`config.mk`:
```
export PLATFORM = asap7
export DESIGN_NAME = multicycle_control
export DESIGN_NICKNAME = d
export VERILOG_FILES = /design/src/rtl/multicycle_control.sv
export SDC_FILE = /design/constraint.sdc
export NUM_CORES = 1
export LEC_CHECK = 0
export ABC_CLOCK_PERIOD_IN_PS = 295
export BUFFER_PORTS_ARGS = -buffer_cell BUFx4_ASAP7_75t_R
export CORE_UTILIZATION = 25
export CORNER = BC
export CTS_CLUSTER_DIAMETER = 50
export CTS_CLUSTER_SIZE = 14
export DETAILED_ROUTE_END_ITERATION = 16
export HOLD_SLACK_MARGIN = 8.0
export PLACE_DENSITY = 0.53
export SLEW_MARGIN = 20
export SYNTH_ARGS = -nofsm -noshare
export SYNTH_HDL_FRONTEND = slang
export SYNTH_SLANG_ARGS = --single-unit
```
`constraint.sdc`:
```
# times in ps, capacitances in fF
create_clock -name clk -period 295 [get_ports clk]
set_input_delay 59 -clock clk [delete_from_list [all_inputs] [get_ports clk]]
set_output_delay 59 -clock clk [all_outputs]
set_load 3 [all_outputs]
```
`src/rtl/multicycle_control.sv`:
```
// Multi-cycle main control unit for the RV64 datapath.
// Sequences FETCH/DECODE/EXECUTE/MEM/WB from the opcode, drives datapath
// enables and ALUOp, and counts retired instructions.
//
// Handshake: memory is a simple request/strobe pair. MemRead or MemWrite is
// held high for the whole access; the access completes on the first rising
// edge where MemReady=1 while in FETCH, MEM_READ or MEM_WRITE. MemReady in any
// other state has no effect.
module multicycle_control #(
    parameter int CNT_W = 32
) (
    input  logic             clk,
    input  logic             reset,
    input  logic [6:0]       Opcode,
    input  logic             MemReady,
    output logic             PCWrite,
    output logic             PCWriteCond,
    output logic             IorD,
    output logic             MemRead,
    output logic             MemWrite,
    output logic             IRWrite,
    output logic             MemtoReg,
    output logic             RegWrite,
    output logic             ALUSrcA,
    output logic [1:0]       ALUSrcB,
    output logic [1:0]       ALUOp,
    output logic             PCSource,
    output logic             Illegal,
    output logic [3:0]       State,
    output logic [CNT_W-1:0] InstrCount
);

    localparam logic [6:0] OP_LD    = 7'b0000011;
    localparam logic [6:0] OP_SD    = 7'b0100011;
    localparam logic [6:0] OP_RTYPE = 7'b0110011;
    localparam logic [6:0] OP_BEQ   = 7'b1100011;

    typedef enum logic [3:0] {
        S_FETCH     = 4'd0,
        S_DECODE    = 4'd1,
        S_MEM_ADDR  = 4'd2,
        S_MEM_READ  = 4'd3,
        S_MEM_WB    = 4'd4,
        S_MEM_WRITE = 4'd5,
        S_EXECUTE   = 4'd6,
        S_R_WB      = 4'd7,
        S_BRANCH    = 4'd8,
        S_ILLEGAL   = 4'd9
    } state_t;

    state_t           state_q;
    state_t           state_d;
    logic             retire;
    logic [CNT_W-1:0] count_q;

    assign State      = state_q;
    assign InstrCount = count_q;

    // State register and retired-instruction counter; reset wins over everything.
    always_ff @(posedge clk) begin
        if (reset) begin
            state_q <= S_FETCH;
            count_q <= '0;
        end else begin
            state_q <= state_d;
            if (retire) begin
                count_q <= count_q + 1'b1;
            end
        end
    end

    // Next-state, retire strobe and Moore outputs (IRWrite/PCWrite are Mealy on MemReady in FETCH).
    always_comb begin
        state_d     = S_FETCH;
        retire      = 1'b0;
        PCWrite     = 1'b0;
        PCWriteCond = 1'b0;
        IorD        = 1'b0;
        MemRead     = 1'b0;
        MemWrite    = 1'b0;
        IRWrite     = 1'b0;
        MemtoReg    = 1'b0;
        RegWrite    = 1'b0;
        ALUSrcA     = 1'b0;
        ALUSrcB     = 2'b00;
        ALUOp       = 2'b00;
        PCSource    = 1'b0;
        Illegal     = 1'b0;

        case (state_q)
            S_FETCH: begin
                MemRead = 1'b1;
                ALUSrcB = 2'b01;
                // No instruction load or PC advance may leak out during reset.
                IRWrite = MemReady & ~reset;
                PCWrite = MemReady & ~reset;
                state_d = MemReady ? S_DECODE : S_FETCH;
            end
            S_DECODE: begin
                ALUSrcB = 2'b11;
                case (Opcode)
                    OP_LD, OP_SD: state_d = S_MEM_ADDR;
                    OP_RTYPE:     state_d = S_EXECUTE;
                    OP_BEQ:       state_d = S_BRANCH;
                    default:      state_d = S_ILLEGAL;
                endcase
            end
            S_MEM_ADDR: begin
                ALUSrcA = 1'b1;
                ALUSrcB = 2'b10;
                // Only LD/SD reach here; anything else falls back to FETCH.
                if (Opcode == OP_LD) begin
                    state_d = S_MEM_READ;
                end else if (Opcode == OP_SD) begin
                    state_d = S_MEM_WRITE;
                end else begin
                    state_d = S_FETCH;
                end
            end
            S_MEM_READ: begin
                MemRead = 1'b1;
                IorD    = 1'b1;
                state_d = MemReady ? S_MEM_WB : S_MEM_READ;
            end
            S_MEM_WB: begin
                RegWrite = 1'b1;
                MemtoReg = 1'b1;
                retire   = 1'b1;
                state_d  = S_FETCH;
            end
            S_MEM_WRITE: begin
                MemWrite = 1'b1;
                IorD     = 1'b1;
                retire   = MemReady;
                state_d  = MemReady ? S_FETCH : S_MEM_WRITE;
            end
            S_EXECUTE: begin
                ALUSrcA = 1'b1;
                ALUSrcB = 2'b00;
                ALUOp   = 2'b10;
                state_d = S_R_WB;
            end
            S_R_WB: begin
                RegWrite = 1'b1;
                retire   = 1'b1;
                state_d  = S_FETCH;
            end
            S_BRANCH: begin
                ALUSrcA     = 1'b1;
                ALUSrcB     = 2'b00;
                ALUOp       = 2'b01;
                PCWriteCond = 1'b1;
                PCSource    = 1'b1;
                retire      = 1'b1;
                state_d     = S_FETCH;
            end
            S_ILLEGAL: begin
                Illegal = 1'b1;
                state_d = S_FETCH;
            end
            default: begin
                // Unused encodings: all outputs stay 0, recover to FETCH.
                state_d = S_FETCH;
            end
        endcase
    end

endmodule

```
==> flow_metrics.tcl, run 1 <==
set metrics [dict create \
    chipHeight_um 14.1 \
    area_delta_synth_final_pct 23.1 \
    clk_latency_ps 43 \
    worstSetupPathType "register to primary output" \
    grt-ovfl-total 0 \
    h-tree-depth 2 \
    status "finished clean" \
    gp_congestion 0.551 \
    tightest_slew_ps 64.6 \
    row_count 44 \
    avgSynthCellArea_um2 0.119 \
    total_power_uw 432 \
    ys_dominant_reg_cell "DFFHQNx1" \
    yosysWarnings 1 \
    register_area_um2 10.5 \
    leakage_nw 28.9 \
    cp_cell_sequence "INVx1 -> NAND2x1 -> AND3x1 -> BUFx4" \
    multiInputGateArea_um2 22.3 \
    fin_skew_ps 2.70 \
    slew_violations 0 \
    cts_post_setup_buffers_inserted 0 \
    synth.distinct_cells 34 \
    first_pass_iters 4 \
    yosysTopAreaCell "DFFHQNx1" \
    yosysTopAreaCellShare_pct 28.6 \
    nNetsFinal 368 \
    endpoint_kind "primary output" \
    grt_max_degree 36 \
    core-area_um2 144 \
    root_buffer "BUFx4" \
    finalCritPeriodShare_pct 91.6 \
    irDropWorstVdd_mv 3.47 \
    layout-drive-gt1-share_pct 37.0 \
    rsz0062_at_grt "no" \
    dpl.cell_count 439 \
    drt_wl_total_um 866 \
    antennaDiodeCount 0 \
    syn_nets 319 \
    die_w_um 14.1 \
    start_util_pct 25.6 \
    cts_buffers 5 \
    fin_ws_ps 24.8 \
    crit_fanout 10 \
    setup_viol 0 \
    dieArea_um2 200 \
    max_freq_ghz 3.70 \
    fill_cells 691 \
    grt_pass1_vias 2906 \
    async_flop_share_pct 0 \
    layout_min_cycle_time_ps 270 \
    hold_buffers 0 \
    cts_tree "done" \
    port_buffers 60 \
    drc_errors 0 \
    power-per-cell-area_mw_per_mm2 9550 \
    min_path_type "input pin to register" \
    ys_ff_latch 36 \
    worst_ep_arrival_time_ps 211 \
    fin_cells 447 \
    synthCells 309 \
    cts.sinks 36 \
    start_kind "register" \
    dpl.hpwl_um 637 \
    netlist_area_um2 36.8 \
    hold_viol 0 \
    grt_pass1_wl_mm 1.37 \
    cp.required_ps 236 \
    critical-path-max-stage-delay_ps 60 \
    place_ws_ps 54.0 \
    cap_violations 0 \
    ctsResizeCount 0 \
    io-pin-count 61 \
    synth-seq-area-share_pct 28.6 \
    vias_per_cell 6.65 \
    wire_per_inst_um 1.94 \
    clockBufferDepth 2 \
    num_vias 2971 \
    drt_iter0_markers 61 \
    relSlewSlack_pct 79.8 \
    clk_pin_slew_worst_paths_ps 19 \
    hold_ws_ps 38.3 \
    antenna_left 0 \
    grtUsageTotal_pct 5.31 \
    slowest_stage "DFFHQNx1" \
    fin_setup_tns_ps 0 \
    yosys-top-cells-area "DFFHQNx1, OR3x1, INVx1" \
]
## power by group
group	internal [mW]	switching, mW
registers	0.185	0.00360
logic	0.0283	0.0333
clock network	0.110	0.0712
total	0.324	0.108
## stage by stage
stage	util [%]	area [um^2]
CTS	31.5	45.2
floorplan	-	36.8
global route	31.5	45.2
finish	31.5	45.2
detailed placement	30.6	44.0
global placement	30.6	44.0
## layer usage
layer | up-vias | global-route usage, % | routed length [um]
M1 | 1199 | - | -
M2 | 1562 | 11.8 | 351
M3 | 176 | 10.5 | 408
M4 | 34 | 2.45 | 86
M5 | 0 | 1.10 | 18
M6 | 0 | 0 | 0
M7 | - | 0 | 0
## sequential cells by signal, summed over array words and instances, names as in the netlist
signal	cells
InstrCount	32
State	4
## cells in the mapped netlist (all sizes together) (3+ instances only)
cell / n
NOR3: 6
AND3: 19
OAI21: 6
INV: 44
NOR2: 16
AOI21: 7
OA211: 4
OR4: 17
AND5: 8
AND4: 8
NAND2: 5
AND2: 9
DFFHQN: 36
OR2: 13
OA31: 8
OR5: 10
XOR2: 3
OA21: 11
OR3: 27
AO31: 5
BUF: 24
AO21: 17
## cells in the final DEF (no fill, tap or decap), types with 10 or more instances in the layout
cell	Yosys	final
DFFHQNx1	36	36
AO21x1	16	16
OR5x1	10	10
AND3x1	19	19
OA21x2	11	11
NOR2x1	16	16
INVx1	44	44
OR3x1	26	26
OR4x1	16	16
OR2x2	13	13
BUFx4	0	65
## worst paths after layout
path | start | end | slack, ps | cells past startpoint
worst max-delay path | State[0] | RegWrite | 25 | 4
worst min-delay path | Opcode[5] | State[1] | 38 | 3
worst max register to register | InstrCount[3] | InstrCount[27] | 55 | 5
worst min register to register | InstrCount[4] | InstrCount[4] | 39 | 1
## logic make-up after synthesis
logic type	after synthesis	share of synthesized area, %
xor gates and xnor gates	4	1.75
AOI/OAI and AO/OA	62	22.0
adders and majority gates	1	0.357
buffers and inverters	68	10.8
DFF	36	28.6
and+or+nand+nor	138	36.5
## critical path: cells and delay by family (launching register included)
family,cells,cell delay [ps]
and+or+nand+nor,2,47
buffers and inverters,2,57
DFF,1,60
## area by class of cell
cell class	count	area share, %
multi-input combinational	205	49.3
clock inverter	1	0.161
sequential	36	23.2
clock buffer	7	2.61
tap	88	5.67
inverter	44	4.25
timing repair buffer	66	14.8
Note: power is estimated with default switching activity, not from simulation.
==> inputs of run 2 (changes only) <==
--- a/config.mk
+++ b/config.mk
@@ -5,6 +5,7 @@
 export SDC_FILE = /design/constraint.sdc
 export NUM_CORES = 1
 export LEC_CHECK = 0
+export ABC_AREA = 1
 export ABC_CLOCK_PERIOD_IN_PS = 295
 export BUFFER_PORTS_ARGS = -buffer_cell BUFx4_ASAP7_75t_R
 export CORE_UTILIZATION = 25
@@ -13,7 +14,7 @@
 export CTS_CLUSTER_SIZE = 14
 export DETAILED_ROUTE_END_ITERATION = 16
 export HOLD_SLACK_MARGIN = 8.0
-export PLACE_DENSITY = 0.53
+export PLACE_DENSITY = 0.52
 export SLEW_MARGIN = 20
 export SYNTH_ARGS = -nofsm -noshare
 export SYNTH_HDL_FRONTEND = slang
==> run 2 against run 1 <==
Effect of this change:
- routed wire length is 5.5% lower
- first-iteration DRC count is 44% lower
- sequential power hardly changed
- power is 14% lower
- setup slack better by 19 ps
- via count is 6.3% lower
- sequential cell count stayed put
- combinational power is 13% lower
- critical path type is now register to register
- highest routed layer unchanged
==> flow_metrics.tcl, run 2 <==
set metrics [dict create \
    nNetsFinal 410 \
    cts_tree "done" \
    core-area_um2 149 \
    antenna_left 0 \
    grt_max_degree 20 \
    grt-ovfl-total 0 \
    drt_wl_total_um 818 \
    clockBufferDepth 2 \
    first_pass_iters 4 \
    netlist_area_um2 37.8 \
    cts_buffers 5 \
    synthTopCellsByCount "NAND2x1, INVx1, NOR2x1, DFFHQNx1, AOI21x1" \
    cts.sinks 36 \
    h-tree-depth 2 \
    hold_ws_ps 36.5 \
    ys_dominant_reg_cell "DFFHQNx1" \
    clk_latency_ps 42 \
    num_vias 2784 \
    ctsResizeCount 0 \
    dieArea_um2 205 \
    vias_per_cell 5.68 \
    slew_violations 0 \
    avgSynthCellArea_um2 0.112 \
    total_power_uw 371 \
    min_path_type "register to register" \
    worst_ep_arrival_time_ps 286 \
    hold_viol 0 \
    max_freq_ghz 3.99 \
    fin_skew_ps 2.76 \
    drc_errors 0 \
    chipHeight_um 14.3 \
    yosysTopAreaCell "DFFHQNx1" \
    grt_pass1_vias 2748 \
    clk_pin_slew_worst_paths_ps 17 \
    final_common_cell "BUFx4" \
    crit_fanout 12 \
    endpoint_kind "register" \
    layout-drive-gt1-share_pct 27.8 \
    setup_viol 0 \
    synth.most_common_cell "NAND2x1" \
    async_flop_share_pct 0 \
    cp.required_ps 330 \
    largest_reg_flops 32 \
    grtUsageTotal_pct 5.11 \
    ys_ff_latch 36 \
    antennaDiodeCount 0 \
    irDropWorstVdd_mv 2.44 \
    dpl.hpwl_um 684 \
    drt_iter0_markers 34 \
    synth.distinct_cells 29 \
    fin_setup_tns_ps 0 \
    power-per-cell-area_mw_per_mm2 7900 \
    start_kind "register" \
    mostFrequentLayoutCells "BUFx4, NAND2x1, INVx1" \
    port_buffers 60 \
    io-pin-count 61 \
    synthCells 339 \
    synth-seq-area-share_pct 27.7 \
    row_count 45 \
    cts_post_setup_buffers_inserted 0 \
    die_w_um 14.3 \
    syn_nets 349 \
    finalCritPeriodShare_pct 85.0 \
    cap_violations 0 \
    worstSetupPathType "register to register" \
    layout_min_cycle_time_ps 251 \
    tightest_slew_ps 66.9 \
    area_delta_synth_final_pct 24.0 \
    wire_per_inst_um 1.67 \
    rsz0062_at_grt "no" \
    yosys-top-cells-area "DFFHQNx1, NAND2x1, NOR2x1" \
    start_util_pct 25.4 \
    hold_buffers 0 \
    yosysTopAreaCellShare_pct 27.7 \
    gp_congestion 0.539 \
    grt_pass1_wl_mm 1.34 \
    root_buffer "BUFx4" \
    leakage_nw 28.8 \
    relSlewSlack_pct 79.1 \
    status "finished clean" \
    yosysWarnings 1 \
]
-- run 2: cell types whose count changed after synthesis, moves of 9 or more --
cell	change
AOI21x1	+22
BUFx2	-12
INVx1	+9
NAND2x1	+49
NAND3x1	+9
NOR2x1	+30
OAI21x1	+9
OR2x2	-11
OR3x1	-25
OR4x1	-12
OR5x1	-10
-- run 2: per-stage QoR --
step	setup slack, ps	instances	util, %	instance area (um^2)
2_1_floorplan	58.8	339	-	37.8
3_3_place_gp	44.5	483	30.9	46.1
3_5_place_dp	40.4	483	30.9	46.1
4_1_cts	43.9	490	31.5	46.9
5_1_grt	32.8	490	31.5	46.9
6_report	44.2	490	31.5	46.9
-- run 2: worst max-delay path: stages (launching register included) --
cell and delay (ps):
DFFHQNx1 55, NAND2x1 30, NOR2x2 19, AOI21x1 20, NAND2x2 28, BUFx6f 26
NAND2x2 14, NOR2x2 11, NAND2x1 14, AND3x2 22
-- run 2: worst paths after layout --
check,endpoint,from,depth (start not counted),slack (ps)
max,InstrCount[3],State[1],9,44
min,InstrCount[4],InstrCount[4],1,37
max reg2reg,InstrCount[3],State[1],9,44
min reg2reg,InstrCount[4],InstrCount[4],1,37
-- run 2: cell type report --
type	instances	area, um^2
clock buffer	7	0.816
fill	735	102
inverter	59	2.76
multi-input combinational	236	23.9
sequential	36	10.5
tap	90	2.62
timing repair buffer	62	6.36
-- run 2: power breakdown --
part / internal [mW] / switching (mW) / total, mW
Combinational: 0.0219 / 0.0320 / 0.0539
Sequential: 0.185 / 0.00207 / 0.187
Clock: 0.0677 / 0.0615 / 0.129
Total: 0.275 / 0.0956 / 0.371
-- run 2: cell families (layout without fill, tap and decap cells) --
group                     Yosys count  count (layout)  share of synthesized area [%]
buffers and inverters              67             128                           9.21
and+or+nand+nor                   171             171                           43.9
xor gates and xnor gates            2               2                          0.848
DFF                                36              36                           27.7
AOI/OAI and AO/OA                  63              63                           18.3
-- run 2: routing by layer --
metal  wire length (um)  track usage [%]  up-vias
M1                    -                -     1184
M2                  336             11.0     1459
M3                  396             10.0      105
M4                   58             2.05       36
M5                   26             1.75        0
M6                    0                0        0
M7                    0                0        -
